==> src/rtl/pin_test_gen.sv <==
// Board pin test pattern generator: LFSR/walking/checkerboard patterns, a free-running divided
// clock, and a two-flop-synchronised loopback checker with a saturating error counter.
module pin_test_gen #(
  parameter int unsigned      WIDTH    = 54,
  parameter logic [WIDTH-1:0] TAPS     = 54'h30_0000_0003_0000,
  parameter int unsigned      CLK_DIV  = 4,
  parameter int unsigned      STEP_DIV = 1,
  parameter int unsigned      LB_BIT   = 0
) (
  input  logic             fclk,
  input  logic             rst,
  input  logic             en,
  input  logic [1:0]       mode,
  input  logic             chk_en,
  input  logic             lb_in,
  output logic [WIDTH-1:0] pat_out,
  output logic             ck_out,
  output logic             step,
  output logic [15:0]      err_cnt,
  output logic             err
);

  localparam logic [1:0] ModeLfsr  = 2'b00;
  localparam logic [1:0] ModeWalk1 = 2'b01;
  localparam logic [1:0] ModeWalk0 = 2'b10;

  localparam int unsigned CkMax = CLK_DIV / 2 - 1;
  localparam int unsigned CkW   = (CkMax > 0) ? $clog2(CkMax + 1) : 1;
  localparam int unsigned PsMax = STEP_DIV - 1;
  localparam int unsigned PsW   = (PsMax > 0) ? $clog2(PsMax + 1) : 1;

  function automatic logic [WIDTH-1:0] seed_of(input logic [1:0] m);
    logic [WIDTH-1:0] s;
    s = '0;
    case (m)
      ModeLfsr:  s = '0;
      ModeWalk1: s = WIDTH'(1);
      ModeWalk0: s = ~WIDTH'(1);
      default: begin
        for (int i = 0; i < WIDTH; i++) s[i] = (i % 2 == 0);
      end
    endcase
    return s;
  endfunction

  logic [1:0]       mode_q;
  logic [PsW-1:0]   psc_q;
  logic [CkW-1:0]   ck_div_q;
  logic [WIDTH-1:0] pat_nxt;
  logic             reload;
  logic             psc_wrap;

  assign reload   = (mode != mode_q);
  assign psc_wrap = (psc_q == PsW'(PsMax));
  assign step     = en & psc_wrap & ~reload & ~rst;

  always_comb begin
    pat_nxt = pat_out;
    case (mode_q)
      ModeLfsr:             pat_nxt = {pat_out[WIDTH-2:0], ~^(pat_out & TAPS)};
      ModeWalk1, ModeWalk0: pat_nxt = {pat_out[WIDTH-2:0], pat_out[WIDTH-1]};
      default:              pat_nxt = ~pat_out;
    endcase
  end

  // Divided clock runs regardless of en/mode so the peripheral never sees a glitch.
  always_ff @(posedge fclk) begin
    if (rst) begin
      ck_div_q <= '0;
      ck_out   <= 1'b0;
    end else if (ck_div_q == CkW'(CkMax)) begin
      ck_div_q <= '0;
      ck_out   <= ~ck_out;
    end else begin
      ck_div_q <= ck_div_q + CkW'(1);
    end
  end

  always_ff @(posedge fclk) begin
    if (rst) begin
      mode_q  <= mode;
      pat_out <= seed_of(mode);
      psc_q   <= '0;
    end else begin
      mode_q <= mode;
      if (reload) begin
        pat_out <= seed_of(mode);
        psc_q   <= '0;
      end else if (en) begin
        if (psc_wrap) begin
          psc_q   <= '0;
          pat_out <= pat_nxt;
        end else begin
          psc_q <= psc_q + PsW'(1);
        end
      end
    end
  end

  logic       lb_meta_q, lb_sync_q;
  logic       exp_d1_q, exp_d2_q;
  logic [1:0] vld_q;
  logic       chk_en_q;
  logic       chk_rise;
  logic       hit;

  assign chk_rise = chk_en & ~chk_en_q;
  assign hit      = chk_en & (vld_q == 2'd2) & (lb_sync_q != exp_d2_q);

  // Expected bit is delayed to line up with the two-flop synchroniser on lb_in.
  always_ff @(posedge fclk) begin
    if (rst) begin
      lb_meta_q <= 1'b0;
      lb_sync_q <= 1'b0;
      exp_d1_q  <= 1'b0;
      exp_d2_q  <= 1'b0;
      vld_q     <= 2'd0;
      chk_en_q  <= 1'b0;
      err_cnt   <= 16'h0000;
      err       <= 1'b0;
    end else begin
      lb_meta_q <= lb_in;
      lb_sync_q <= lb_meta_q;
      exp_d1_q  <= pat_out[LB_BIT];
      exp_d2_q  <= exp_d1_q;
      chk_en_q  <= chk_en;
      if (reload)              vld_q <= 2'd0;
      else if (vld_q != 2'd2)  vld_q <= vld_q + 2'd1;
      if (chk_rise) begin
        err_cnt <= 16'h0000;
        err     <= 1'b0;
      end else if (hit) begin
        if (err_cnt != 16'hFFFF) err_cnt <= err_cnt + 16'd1;
        err <= 1'b1;
      end
    end
  end

endmodule

==> config.mk <==
export PLATFORM = asap7
export DESIGN_NAME = pin_test_gen
export DESIGN_NICKNAME = d
export VERILOG_FILES = /design/src/rtl/pin_test_gen.sv
export SDC_FILE = /design/constraint.sdc
export NUM_CORES = 1
export LEC_CHECK = 0
export BUFFER_PORTS_ARGS = -buffer_cell BUFx2_ASAP7_75t_R
export CORE_MARGIN = 3
export CORE_UTILIZATION = 62
export CORNER = TC
export CTS_BUF_LIST = BUFx4_ASAP7_75t_R BUFx8_ASAP7_75t_R BUFx16f_ASAP7_75t_R
export CTS_CLUSTER_DIAMETER = 5
export CTS_CLUSTER_SIZE = 25
export DETAILED_ROUTE_END_ITERATION = 8
export MAX_ROUTING_LAYER = M5
export PLACE_DENSITY = 0.95
export SLEW_MARGIN = 25
export SYNTH_ARGS = -nofsm -noshare
export SYNTH_HDL_FRONTEND = slang
export SYNTH_SLANG_ARGS = --single-unit
==> constraint.sdc <==
# times in ps, capacitances in fF
create_clock -name fclk -period 720 [get_ports fclk]
set_input_delay 36 -clock fclk [delete_from_list [all_inputs] [get_ports fclk]]
set_output_delay 36 -clock fclk [all_outputs]
set_load 1 [all_outputs]
==> asap7_excerpts/config.mk <==
# Excerpt of asap7/config.mk
# The design's config.mk overrides what is set with ?=.
export DONT_USE_CELLS          = *x1p*_ASAP7* *xp*_ASAP7*
export DONT_USE_CELLS          += SDF* ICG*
export IO_PLACER_H             ?= M4
export IO_PLACER_V             ?= M5
export MIN_ROUTING_LAYER       ?= M2
export MIN_CLK_ROUTING_LAYER   ?= M4
export MAX_ROUTING_LAYER       ?= M7
==> asap7_excerpts/tech.lef <==
# Excerpt of asap7/lef/asap7_tech_1x_201209.lef
LAYER M1
  TYPE ROUTING ;
  DIRECTION VERTICAL ;
  PITCH 0.036 ;
  WIDTH 0.018 ;
END M1
LAYER M2
  TYPE ROUTING ;
  DIRECTION HORIZONTAL ;
  WIDTH 0.018 ;
  PITCH 0.045 0.036 ;
END M2
LAYER M3
  TYPE ROUTING ;
  DIRECTION VERTICAL ;
  PITCH 0.036 ;
  WIDTH 0.018 ;
END M3
LAYER M4
  TYPE ROUTING ;
  DIRECTION HORIZONTAL ;
  PITCH 0.048 ;
  WIDTH 0.024 ;
END M4
LAYER M5
  TYPE ROUTING ;
  DIRECTION VERTICAL ;
  PITCH 0.048 ;
  WIDTH 0.024 ;
END M5
LAYER M6
  TYPE ROUTING ;
  DIRECTION HORIZONTAL ;
  PITCH 0.064 ;
  WIDTH 0.032 ;
END M6
LAYER M7
  TYPE ROUTING ;
  DIRECTION VERTICAL ;
  PITCH 0.064 ;
  WIDTH 0.032 ;
  TYPE ROUTING ;
  DIRECTION VERTICAL ;
END M7
# Excerpt of asap7/lef/asap7sc7p5t_28_R_1x_220121a.lef
SITE asap7sc7p5t
  CLASS CORE ;
  SIZE 0.054 BY 0.270 ;
END asap7sc7p5t
==> asap7_excerpts/setRC.tcl <==
# Excerpt of asap7/setRC.tcl
# kohm/um and fF/um, for estimates until the routed wires are extracted.
set_layer_rc -layer M2 -resistance 4.62311E-02 -capacitance 1.84542E-01
set_layer_rc -layer M3 -resistance 3.63251E-02 -capacitance 1.53955E-01
set_layer_rc -layer M4 -resistance 2.03083E-02 -capacitance 1.89434E-01
set_layer_rc -layer M5 -resistance 1.93005E-02 -capacitance 1.71593E-01
set_layer_rc -layer M6 -resistance 1.18619E-02 -capacitance 1.76146E-01
set_layer_rc -layer M7 -resistance 1.25311E-02 -capacitance 1.47030E-01
set_wire_rc -signal -resistance 3.23151E-02 -capacitance 1.73323E-01
set_wire_rc -clock -resistance 5.13971E-02 -capacitance 1.44549E-01
==> asap7_excerpts/cells.lib <==
/* Excerpt of the cell library that the flow read, with its values unchanged. It holds, for a
   selection of cell families, the type with the most instances after synthesis (run 1). It also
   covers part of the worst setup path after synthesis (run 1). Some of that path's arcs have their
   delay table, with only the index points near the path's slews and loads. Further tables are
   examples, with their first few index points only. All files have the units and conditions of the
   first. Everything else is left out. */
/* asap7/lib/NLDM/asap7sc7p5t_AO_RVT_TT_nldm_211120.lib.gz */
library (asap7sc7p5t_AO_RVT_TT_nldm_211120) {
  delay_model : table_lookup;
  capacitive_load_unit (1,ff);
  leakage_power_unit : "1pW";
  time_unit : "1ps";
  voltage_unit : "1V";
  nom_temperature : 25;
  nom_voltage : 0.7;
  operating_conditions (PVT_0P7V_25C) {
    process : 1;
    temperature : 25;
    voltage : 0.7;
  }
  lu_table_template (delay_template_7x7_x1) {
    variable_1 : input_net_transition;
    variable_2 : total_output_net_capacitance;
  }
  cell (AOI21x1_ASAP7_75t_R) {
    area : 0.11664;
    pin (Y) {
      direction : output;
      function : "(!A1 * !B) + (!A2 * !B)";
      timing () {
        related_pin : "A2";
        timing_sense : negative_unate;
        timing_type : combinational;
        cell_rise (delay_template_7x7_x1) {
          index_1 ("10, 20");
          index_2 ("0.36, 0.72, 1.44");
          values ( \
            "10.205, 11.6247, 14.4887", \
            "12.4691, 14.1163, 17.1697" \
          );
        }
      }
    }
    pin (A1) {
      direction : input;
      capacitance : 1.11252;
    }
    pin (A2) {
      direction : input;
      capacitance : 0.963289;
    }
    pin (B) {
      direction : input;
      capacitance : 1.13437;
    }
  }
}
/* asap7/lib/NLDM/asap7sc7p5t_INVBUF_RVT_TT_nldm_220122.lib.gz */
library (asap7sc7p5t_INVBUF_RVT_TT_nldm_211120) {
  cell (INVx1_ASAP7_75t_R) {
    area : 0.04374;
    leakage_power () {
      value : 51.1588;
    }
    pin (Y) {
      direction : output;
      function : "!A";
    }
    pin (A) {
      direction : input;
      capacitance : 0.619928;
    }
  }
}
/* asap7/lib/NLDM/asap7sc7p5t_OA_RVT_TT_nldm_211120.lib.gz */
library (asap7sc7p5t_OA_RVT_TT_nldm_211120) {
  cell (OA211x2_ASAP7_75t_R) {
    area : 0.11664;
    leakage_power () {
      value : 158.446;
    }
    pin (Y) {
      direction : output;
      function : "(A1 * B * C) + (A2 * B * C)";
    }
    pin (A1) {
      direction : input;
      capacitance : 0.488092;
    }
    pin (A2) {
      direction : input;
      capacitance : 0.516908;
    }
    pin (B) {
      direction : input;
      capacitance : 0.393812;
    }
    pin (C) {
      direction : input;
      capacitance : 0.404454;
    }
  }
}
/* asap7/lib/NLDM/asap7sc7p5t_SEQ_RVT_TT_nldm_220123.lib */
library (asap7sc7p5t_SEQ_RVT_TT_nldm_220123) {
  lu_table_template (delay_template_7x7) {
    variable_1 : input_net_transition;
    variable_2 : total_output_net_capacitance;
  }
  power_lut_template (passive_power_template_7x1) {
    variable_1 : input_transition_time;
  }
  cell (DFFHQNx1_ASAP7_75t_R) {
    area : 0.2916;
    leakage_power () {
      value : 229.737;
    }
    pin (QN) {
      direction : output;
      function : "IQN";
      timing () {
        related_pin : "CLK";
        timing_sense : non_unate;
        timing_type : rising_edge;
        cell_fall (delay_template_7x7) {
          index_1 ("5, 10");
          index_2 ("2.88, 5.76");
          values ( \
            "58.9449, 71.3712", \
            "60.6831, 73.1098" \
          );
        }
      }
    }
    pin (CLK) {
      direction : input;
      capacitance : 0.474736;
      internal_power () {
        when : "(!D * !QN)";
        fall_power (passive_power_template_7x1) {
          index_1 ("5, 10, 20");
          values ( \
            "0.573837, 0.570405, 0.564506" \
          );
        }
      }
    }
    pin (D) {
      direction : input;
      capacitance : 0.558822;
    }
    ff (IQN,IQNN) {
      clocked_on : "CLK";
      next_state : "!D";
    }
  }
}
/* asap7/lib/NLDM/asap7sc7p5t_SIMPLE_RVT_TT_nldm_211120.lib.gz */
library (asap7sc7p5t_SIMPLE_RVT_TT_nldm_211120) {
  lu_table_template (delay_template_7x7_x1) {
    variable_1 : input_net_transition;
    variable_2 : total_output_net_capacitance;
  }
  cell (NOR2x1_ASAP7_75t_R) {
    area : 0.08748;
    leakage_power () {
      value : 82.0628;
    }
    pin (Y) {
      direction : output;
      function : "(!A * !B)";
    }
    pin (A) {
      direction : input;
      capacitance : 1.00136;
    }
    pin (B) {
      direction : input;
      capacitance : 1.01718;
    }
  }
  cell (OR3x1_ASAP7_75t_R) {
    area : 0.08748;
    pin (Y) {
      direction : output;
      function : "(A) + (B) + (C)";
      timing () {
        related_pin : "B";
        timing_sense : positive_unate;
        timing_type : combinational;
        cell_fall (delay_template_7x7_x1) {
          index_1 ("40, 80");
          index_2 ("0.72, 1.44");
          values ( \
            "35.4464, 39.0772", \
            "42.1911, 46.0072" \
          );
        }
      }
      timing () {
        related_pin : "C";
        timing_sense : positive_unate;
        timing_type : combinational;
        cell_fall (delay_template_7x7_x1) {
          index_1 ("10, 20, 40");
          index_2 ("1.44, 2.88");
          values ( \
            "32.6708, 38.621", \
            "34.7543, 40.6799", \
            "38.4776, 44.4442" \
          );
        }
      }
    }
    pin (A) {
      direction : input;
      capacitance : 0.591509;
    }
    pin (B) {
      direction : input;
      capacitance : 0.553062;
    }
    pin (C) {
      direction : input;
      capacitance : 0.553348;
    }
  }
  cell (OR5x1_ASAP7_75t_R) {
    area : 0.11664;
    pin (Y) {
      direction : output;
      function : "(A) + (B) + (C) + (D) + (E)";
      timing () {
        related_pin : "E";
        timing_sense : positive_unate;
        timing_type : combinational;
        cell_fall (delay_template_7x7_x1) {
          index_1 ("10, 20, 40");
          index_2 ("0.72, 1.44, 2.88, 5.76");
          values ( \
            "46.5301, 51.051, 58.3369, 70.1981", \
            "48.4148, 52.9409, 60.2208, 72.0801", \
            "51.6454, 56.1852, 63.4548, 75.3126" \
          );
        }
      }
    }
    pin (A) {
      direction : input;
      capacitance : 0.516661;
    }
    pin (B) {
      direction : input;
      capacitance : 0.469667;
    }
    pin (C) {
      direction : input;
      capacitance : 0.468006;
    }
    pin (D) {
      direction : input;
      capacitance : 0.468636;
    }
    pin (E) {
      direction : input;
      capacitance : 0.505944;
    }
  }
}
# [The excerpt's cells in the synthesized netlist (run 1)]
[synth_cells_by_type] cell="INVx1" n=105 total_area_um2=4.593
[synth_cells_by_type] cell="DFFHQNx1" n=82 total_area_um2=23.911
[synth_cells_by_type] cell="OA211x2" n=53 total_area_um2=6.182
[synth_cells_by_type] cell="NOR2x1" n=33 total_area_um2=2.887
[synth_cells_by_type] cell="AOI21x1" n=30 total_area_um2=3.499
[synth_cells_by_type] cell="OR3x1" n=10 total_area_um2=0.875
[synth_cells_by_type] cell="OR5x1" n=3 total_area_um2=0.350
[synth_cells_by_type] cell="other types (24)" n=185 total_area_um2=19.552
[synth_cells_by_type] cell="total" n=501 total_area_um2=61.848

# [Worst setup path after synthesis (run 1), arc by arc]
# No wires, ideal clock.
[synth_launch] kind="reg2reg" launch_clk_at_ps=0.0
[synth_path_arcs] cell="DFFHQNx1" pins="CLK to QN" edge_in_out="rise to fall" input_transition_ps=0.0 fanout=5 output_load_fF=3.98 arc_delay_ps=61.9
[synth_path_arcs] cell="OR3x1" pins="B to Y" edge_in_out="fall to fall" input_transition_ps=41.9 fanout=2 output_load_fF=1.02 arc_delay_ps=37.3
[synth_path_arcs] cell="OR5x1" pins="E to Y" edge_in_out="fall to fall" input_transition_ps=14.7 fanout=6 output_load_fF=3.29 arc_delay_ps=60.9
[synth_path_arcs] cell="OR5x1" pins="E to Y" edge_in_out="fall to fall" input_transition_ps=34.2 fanout=2 output_load_fF=1.54 arc_delay_ps=55.8
[synth_path_arcs] cell="OR3x1" pins="C to Y" edge_in_out="fall to fall" input_transition_ps=22.4 fanout=2 output_load_fF=1.50 arc_delay_ps=35.5
[synth_path_arcs] cell="AOI21x1" pins="A2 to Y" edge_in_out="fall to rise" input_transition_ps=17.6 fanout=1 output_load_fF=0.56 arc_delay_ps=12.8
[synth_capture] arrival_time_ps=264.2 required_time_ps=698.7 path_slack_ps=434.5

==> out/results.ini, run 1 <==
[status]
status = finished clean

[synthesis]
syn_area_per_cell_um2 = 0.1234
synth_xor_area_share_pct = 3.913
yosysWarnings = 1
yosysTopAreaCell = DFFHQNx1
ys_ff_latch = 82
syn_inst = 501
synthTopCellsByArea = DFFHQNx1, OA211x2, INVx1
synth_cell_types = 31
synth_comb_area_leader = compound AO/OA/AOI/OAI gates
synth_top_area_share_pct = 38.66
synth_fa_ha_area_share_pct = 0
synth_fp_nets = 508
seq_area_frac_synth_pct = 38.66
synth_compound_gate_area_share_pct = 24.33
synth_area_um2 = 61.85
yosys.area_share.simple_pct = 21.07

[cts]
clock-sinks = 82
post_cts.repair.setup_buffers = 0
clkSlewWorstSetupHoldPaths_ps = 25
h-tree-depth = 3
clockRootBuffer = BUFx4
clock_latency_ps = 64
cts_tree = done
clk_path_buf_depth = 2
cts_buffers = 9

[layout]
num-nets-final = 579
diodes = 0
syn_to_final_growth_pct = 13.11
drive_gt1_share_pct = 35.24
finish.instance_area_um2 = 69.95
fin_cells = 648

[worst_setup_path]
reg2reg_to = pat_out[24]
cp-endpoint = pat_out[24]
critPathCaptureType = register
cp_cell_sequence = OR2x2, BUFx3, AND3x1, AOI21x1, OA211x2, NOR2x1
crit_start = mode_q[0]
cp-start-kind = register
rr_worst_depth = 6
crit_type = register to register
crit_arrival_ps = 447
path_max_fanout = 50
worstReg2RegStart = mode_q[0]
cp.required_ps = 772
worst_path_max_delay_cell = OR2x2
max_stage_delay_ps = 104
rrSetupSlack_ps = 325

[timing]
setup-tns-final_ps = 0
max_freq_mhz = 2529
slew_violations = 0
period_needed_ps = 395.5
rsz0062_at_grt = no
fin_crit_sh_pct = 54.93
tightest_slew_ps = 200.3
maxSlewHeadroom_pct = 37.39
finalHoldViolCount = 0
skew_ps = 4.775
setup_viol = 0

[placement]
dp_hpwl_um = 980
post_dp_cell_area_um2 = 67.77
dpl.cell_count = 626
placement.io_buffers = 79
gp_congestion = 0.5829

[hold_path]
worst_hold_path_type = primary input to register
min_from = lb_in

[routing]
wl_mm = 1.331
num_vias = 4456
vias_per_cell = 6.877
drt_iter0_drc = 155
avgRoutedWirePerCell_um = 2.054
drc_errors = 0
postRouteAntennaNets = 0
firstDrtPassIters = 4

[global_route]
m4_usage_pct = 2.115
grt_use_total_pct = 7.923
grt_start_max_net_pins = 57
grt-ovfl-total = 0
busiest_layer = M2
grt.m2_usage_pct = 12.86
grt_pass1_vias = 4105
grt_pass1_wl_mm = 2.085
gr-usage-m3_pct = 12.62

[power]
pwr_density_cell_nw_per_um2 = 4492
vdd_drop_max_mv = 1.444
leakagePower_nw = 60.18

[floorplanning]
initial_core_util_pct = 64.04
die_y_um = 15.99
fp.dieArea_um2 = 255.6
boundaryPins = 80
core_area_um2 = 96.58
die_w_um = 15.99
rows = 36

[job]
max-cap-violations = 0

cells in the final DEF, fill, tap and decap left out, drive strengths merged, types with 12 or more instances in the layout:
master  synthesis  layout
AND2           20      20
OA211          53      53
NAND2          30      30
NOR2           33      33
DFFHQN         82      82
XNOR2          12      12
INV           105     107
AOI22          27      27
AOI21          30      30
AND3           33      33
BUF            33     106
kinds of logic after synthesis:
family                    Yosys count
xor gates and xnor gates           15
AOI/OAI and AO/OA                 123
buffers and inverters             138
and+or+nand+nor                   143
DFF                                82
report_power, final:
part | leakage, nW | switching [mW] | internal (mW)
sequential | 18.6 | 0.0144 | 0.148
clock | 2.04 | 0.0446 | 0.0397
combinational | 39.6 | 0.0337 | 0.0338
total | 60.2 | 0.0927 | 0.221
synthesized netlist by cell type (all sizes together):
cell type  number
BUF            33
OR5             3
AOI21          30
AOI211          1
NOR2           33
OR4             6
AO221           1
XNOR2          12
AND2           20
NAND2          30
OAI21           1
AND3           33
AO21            5
AOI22          27
DFFHQN         82
OR3            10
INV           105
OA21            4
OR2             2
AND5            1
XOR2            3
AND4            2
OA211          53
NOR3            3
OA22            1
state kept, by name (all words and copies together) (netlist names):
register / cells
vld_q: 2
lb_meta_q: 1
exp_d2_q: 1
err: 1
mode_q: 2
pat_out: 54
lb_sync_q: 1
chk_en_q: 1
err_cnt: 16
ck_out: 1
exp_d1_q: 1
ck_div_q: 1
area by class of cell:
type | instances | area, um2
Timing Repair Buffer | 93 | 7.173
Fill cell | 477 | 26.62
Inverter | 105 | 4.593
Clock inverter | 2 | 0.1312
Tap cell | 72 | 2.100
Clock buffer | 13 | 1.545
Multi-Input combinational cell | 281 | 30.50
Sequential cell | 82 | 23.91
metal layers:
metal | up-vias | wire, um
M2 | 2348 | 490
M4 | 56 | 120
M6 | 0 | 0
M7 | - | 0
M1 | 1789 | -
M5 | 0 | 49
M3 | 263 | 671
stage by stage:
step	setup slack, ps	power (mW)	utilization, %	hold slack (ps)
floorplan	434.5	0.2161	-	25.39
global placement	318.2	0.2329	69.41	47.95
detailed placement	333.3	0.2351	70.17	47.99
CTS	334.0	0.3153	72.36	0.9010
global route	312.5	0.3243	72.43	0.6005
finish	324.5	0.3143	72.43	5.318
how the worst min path moves through the flow:
stage | endpoint | cells after the start
2_1_floorplan | mode_q[0] | 0
5_1_grt | lb_meta_q | 3
6_report | lb_meta_q | 3
3_5_place_dp | mode_q[1] | 1
4_1_cts | chk_en_q | 2
3_3_place_gp | mode_q[1] | 1
critical path: cells and delay by family, from the launching register on:
family	cells	cell delay (ps)
simple gates	3	153
flops	1	83
buf+inv	1	72
compound gates	2	55
what timing repair did:
| item | CTS | global route |
|---|---|---|
| endpoints found under the hold margin | 7 | 1 |
| resized for setup | 0 | 0 |
| endpoints found under the setup margin | 0 | 0 |
| hold buffers | 6 | 1 |
Note: power is estimated with default switching activity, not from simulation.
==> inputs of run 2 (changes only) <==
--- a/config.mk
+++ b/config.mk
@@ -7,14 +7,14 @@
 export LEC_CHECK = 0
 export BUFFER_PORTS_ARGS = -buffer_cell BUFx2_ASAP7_75t_R
 export CORE_MARGIN = 3
-export CORE_UTILIZATION = 62
+export CORE_UTILIZATION = 52
 export CORNER = TC
 export CTS_BUF_LIST = BUFx4_ASAP7_75t_R BUFx8_ASAP7_75t_R BUFx16f_ASAP7_75t_R
 export CTS_CLUSTER_DIAMETER = 5
 export CTS_CLUSTER_SIZE = 25
 export DETAILED_ROUTE_END_ITERATION = 8
 export MAX_ROUTING_LAYER = M5
-export PLACE_DENSITY = 0.95
+export PLACE_DENSITY = 0.91
 export SLEW_MARGIN = 25
 export SYNTH_ARGS = -nofsm -noshare
 export SYNTH_HDL_FRONTEND = slang
==> constraint.sdc (replaced) <==
# times in ps, capacitances in fF
create_clock -name fclk -period 330 [get_ports fclk]
set_input_delay 16.5 -clock fclk [delete_from_list [all_inputs] [get_ports fclk]]
set_output_delay 16.5 -clock fclk [all_outputs]
set_load 1 [all_outputs]
==> out/results.ini, run 2 (same netlist as run 1, synthesis figures left out) <==
[worst_setup_path]
rr_worst_depth = 5
cp.required_ps = 314
rrSetupSlack_ps = 32
cp.depth = 5
cp_num_buf_inv = 2
worst_path_max_delay_cell = DFFHQNx1
max_stage_delay_ps = 63
cp_top_family = flip-flops
cp_cell_sequence = XNOR2x2, NOR3x1, BUFx5, AND2x2, BUFx2
cp-start-kind = register
crit_arrival_ps = 296
crit_type = register to output pin
path_max_fanout = 43
critPathCaptureType = output pin

[routing]
firstDrtPassIters = 4
wl_mm = 1.316
postRouteAntennaNets = 0
num_vias = 4431
vias_per_cell = 6.663
m4_length_um = 145
drt_iter0_drc = 123
wl_m3_um = 650
avgRoutedWirePerCell_um = 1.979
m2Wirelength_um = 468
drc_errors = 0

[floorplanning]
fp.dieArea_um2 = 285.8
die_y_um = 16.91
boundaryPins = 80
initial_core_util_pct = 54.11
core_area_um2 = 114.3
die_w_um = 16.91
rows = 39

[timing]
fin_crit_sh_pct = 94.78
tightest_slew_ps = 123.7
setup-tns-final_ps = 0
slew_violations = 0
skew_ps = 4.015
setup_viol = 0
maxSlewHeadroom_pct = 61.34
max_freq_mhz = 3197
finalHoldViolCount = 0
rsz0062_at_grt = no
period_needed_ps = 312.8

[job]
max-cap-violations = 0

[cts]
h-tree-depth = 3
cts_buffers = 9
clock-sinks = 82
clk_path_buf_depth = 2
cts_tree = done
clockRootBuffer = BUFx4
clkSlewWorstSetupHoldPaths_ps = 25
clock_latency_ps = 64

[placement]
post_dp_cell_area_um2 = 68.15
dp_hpwl_um = 970.7
gp_congestion = 0.5726
placement.io_buffers = 79

[layout]
layout_commonest_cell = INVx1
finish.instance_area_um2 = 70.71
drive_gt1_share_pct = 36.63
multi_input_area_um2 = 30.50
syn_to_final_growth_pct = 14.33
largest_registers = pat_out (54), err_cnt (16)
seqCellArea_um2 = 23.93
largest_register = pat_out
largest_register_ffs = 54
num-nets-final = 589
diodes = 0
mostFrequentLayoutCells = INVx1, BUFx2, DFFHQNx1
n_fill_cell = 609

[global_route]
grt-ovfl-total = 0
grt_use_total_pct = 7.142
grt_pass1_vias = 4106
grt_pass1_wl_mm = 2.061
grt_start_max_net_pins = 61

[power]
pwr_density_cell_nw_per_um2 = 9419
vdd_drop_max_mv = 4.105
leakagePower_nw = 61.04

[status]
status = finished clean

[hold_path]
hold-path-cell-count = 4
worst_hold_path_type = primary input to register

## run 2: final timing paths
check                              endpoint        from
worst min-delay path              lb_meta_q       lb_in
worst min register to register     exp_d2_q    exp_d1_q
worst max-delay path                   step   mode_q[1]
worst max register to register  err_cnt[15]  err_cnt[0]
## run 2: metrics by stage
stage          worst slack (ps)  cells  utilization [%]  hold slack [ps]  power, mW
2_1_floorplan             44.52    501                -            5.894     0.4715
3_3_place_gp              38.47    635            59.62            28.78     0.5083
3_5_place_dp              32.41    635            59.62            29.77     0.5115
4_1_cts                   5.810    663            61.72            2.137     0.6704
5_1_grt                   8.444    665            61.87           0.8469     0.6895
6_report                  17.22    665            61.87            4.271     0.6660
## run 2: routing by layer
layer | vias up | GRT usage (%) | part of all wire (%)
M6 | 0 | - | 0
M1 | 1810 | - | -
M7 | - | - | 0
M5 | 0 | 1.766 | 4.0
M3 | 233 | 11.05 | 49
M2 | 2327 | 11.18 | 36
M4 | 61 | 2.684 | 11
## run 2: cell type report
type	count	share of cell area [%]
clock buffers	10	1.546
well taps	78	3.216
flip-flops and latches	82	33.84
clock inverters	6	0.5361
inverters	105	6.495
repair buffers	103	11.24
multi-input cells	281	43.13
## run 2: worst reg2reg max path, stage by stage, from the launching register on
cell and delay [ps]:
DFFHQNx1 71, OR3x1 40, OR5x1 65, OR5x1 59, OR3x1 37, AOI21x1 14
## run 2: power breakdown
| part | switching [mW] | total [mW] | internal (mW) | leakage [nW] |
|---|---|---|---|---|
| logic | 0.0738 | 0.148 | 0.0742 | 40.7 |
| registers | 0.0300 | 0.353 | 0.323 | 18.6 |
| clock network | 0.100 | 0.165 | 0.0647 | 1.67 |
## run 2: what timing repair did
item / in CTS / in global routing
hold buffers: 12 / 0
gates resized for setup: 3 / 1
hold endpoints to repair: 10 / 0
cloned: 0 / 0
endpoints found under the setup margin: 1 / 1
setup buffers: 0 / 2
==> inputs of run 3 (changes only) <==
--- a/config.mk
+++ b/config.mk
@@ -5,16 +5,17 @@
 export SDC_FILE = /design/constraint.sdc
 export NUM_CORES = 1
 export LEC_CHECK = 0
+export ABC_CLOCK_PERIOD_IN_PS = 318
 export BUFFER_PORTS_ARGS = -buffer_cell BUFx2_ASAP7_75t_R
 export CORE_MARGIN = 3
-export CORE_UTILIZATION = 52
+export CORE_UTILIZATION = 57
 export CORNER = TC
 export CTS_BUF_LIST = BUFx4_ASAP7_75t_R BUFx8_ASAP7_75t_R BUFx16f_ASAP7_75t_R
 export CTS_CLUSTER_DIAMETER = 5
 export CTS_CLUSTER_SIZE = 25
 export DETAILED_ROUTE_END_ITERATION = 8
 export MAX_ROUTING_LAYER = M5
-export PLACE_DENSITY = 0.91
+export PLACE_DENSITY = 0.94
 export SLEW_MARGIN = 25
 export SYNTH_ARGS = -nofsm -noshare
 export SYNTH_HDL_FRONTEND = slang
==> constraint.sdc (replaced) <==
# times in ps, capacitances in fF
create_clock -name fclk -period 318 [get_ports fclk]
set_input_delay 15.9 -clock fclk [delete_from_list [all_inputs] [get_ports fclk]]
set_output_delay 15.9 -clock fclk [all_outputs]
set_load 1 [all_outputs]
==> out/results.ini, run 3 (same netlist as run 1, synthesis figures left out) <==
[status]
status = finished clean

[worst_setup_path]
worstReg2RegStart = mode_q[0]
cp-endpoint = step
cp_cell_sequence = XNOR2x1, NOR3x1, BUFx4f, AND2x2, BUFx2
cp-start-kind = register
max_stage_delay_ps = 75
crit_start = mode_q[0]
rr_worst_depth = 6
cp.required_ps = 302
crit_arrival_ps = 287
reg2reg_to = pat_out[44]
rrSetupSlack_ps = 20
worst_path_max_delay_cell = DFFHQNx2
critPathCaptureType = output pin
crit_type = register to output pin
path_max_fanout = 25

[floorplanning]
core_area_um2 = 103.6
die_w_um = 16.42
initial_core_util_pct = 59.71
boundaryPins = 80
fp.dieArea_um2 = 269.5
die_y_um = 16.42
rows = 37

[global_route]
grt.m2_usage_pct = 12.08
busiest_layer = M2
grt_start_max_net_pins = 34
m4_usage_pct = 2.740
gr-usage-m3_pct = 11.94
grt-ovfl-total = 0
grt_use_total_pct = 7.713
grt_pass1_wl_mm = 2.066
grt_pass1_vias = 4181

[cts]
clkSlewWorstSetupHoldPaths_ps = 24
cts_tree = done
clk_path_buf_depth = 2
cts_buffers = 9
clock_latency_ps = 65
clockRootBuffer = BUFx4
clock-sinks = 82
h-tree-depth = 3

[routing]
wl_mm = 1.332
avgRoutedWirePerCell_um = 1.994
firstDrtPassIters = 4
wl_m3_um = 645
m2Wirelength_um = 465
m4_length_um = 163
vias_per_cell = 6.793
drt_iter0_drc = 177
num_vias = 4538
postRouteAntennaNets = 0
drc_errors = 0

[layout]
largest_registers = pat_out (54), err_cnt (16)
largest_register = pat_out
largest_register_ffs = 54
drive_gt1_share_pct = 37.37
layout_commonest_cell = INVx1
diodes = 0
n_fill_cell = 487
mostFrequentLayoutCells = INVx1, BUFx2, DFFHQNx1
num-nets-final = 596
syn_to_final_growth_pct = 15.61

[power]
leakagePower_nw = 62.54
vdd_drop_max_mv = 4.458
power_mw = 0.7195
pwr_density_cell_nw_per_um2 = 10060

[timing]
maxSlewHeadroom_pct = 58.98
setup-tns-final_ps = 0
rsz0062_at_grt = no
max_freq_mhz = 3301
fin_crit_sh_pct = 95.26
setup_viol = 0
finalHoldViolCount = 0
slew_violations = 0
skew_ps = 4.038
fin_ws_ps = 15.07
holdWs_ps = 7.069
period_needed_ps = 302.9
tightest_slew_ps = 131.3

[placement]
placement.io_buffers = 79
dp_hpwl_um = 982.3
gp_congestion = 0.6350
pre_cts_ws_ps = 22.04

[hold_path]
worst_hold_path_type = primary input to register

[job]
max-cap-violations = 0

run 3: layout make-up:
cell class | count | area [um2] | area share (%)
Timing Repair Buffer | 110 | 8.544 | 11.95
Multi-Input combinational cell | 281 | 30.50 | 42.66
Sequential cell | 82 | 23.93 | 33.46
Inverter | 105 | 4.593 | 6.423
Clock inverter | 4 | 0.2624 | 0.3670
Tap cell | 74 | 2.158 | 3.018
Clock buffer | 12 | 1.516 | 2.121
run 3: repair_timing:
item / in CTS / in global routing
cloned: 0 / 0
hold buffers: 13 / 0
hold endpoints to repair: 12 / 0
setup endpoints to repair: 1 / 1
setup buffers: 0 / 3
gates resized for setup: 1 / 1
run 3: worst min path at each step:
stage,startpoint,to,slack (ps),cells past startpoint
after detailed placement,mode[1],mode_q[1],29,1
after CTS,rst,lb_sync_q,5,4
after global routing,rst,lb_sync_q,4,4
after floorplan,mode[0],mode_q[0],5,0
final,rst,lb_sync_q,7,4
after global placement,mode[1],mode_q[1],29,1
run 3: metrics by stage:
stage          cells  cell area, um2  util, %
6_report         668           71.50    69.03
4_1_cts          665           71.21    68.75
5_1_grt          668           71.50    69.03
3_5_place_dp     636           68.47    66.10
2_1_floorplan    501           61.85        -
3_3_place_gp     636           68.47    66.10
run 3: report_power, final:
group	leakage (nW)	switching [mW]	total, mW	internal [mW]
Clock	2.20	0.105	0.197	0.0922
Sequential	18.6	0.0314	0.366	0.335
Combinational	41.7	0.0779	0.156	0.0781
Total	62.5	0.214	0.720	0.505
run 3: routing by layer:
metal	share of wire, %	vias to the layer above
M1	-	1823
M2	35	2366
M3	48	284
M4	12	65
M5	4.3	0
M6	0	0
M7	0	-
run 3: critical path, delay by kind of cell, from the launching register on:
kind / cells / cell delay [ps]
flip-flops: 1 / 75
AND/OR/NAND/NOR: 2 / 56
buffers and inverters: 2 / 56
XOR/XNOR: 1 / 33
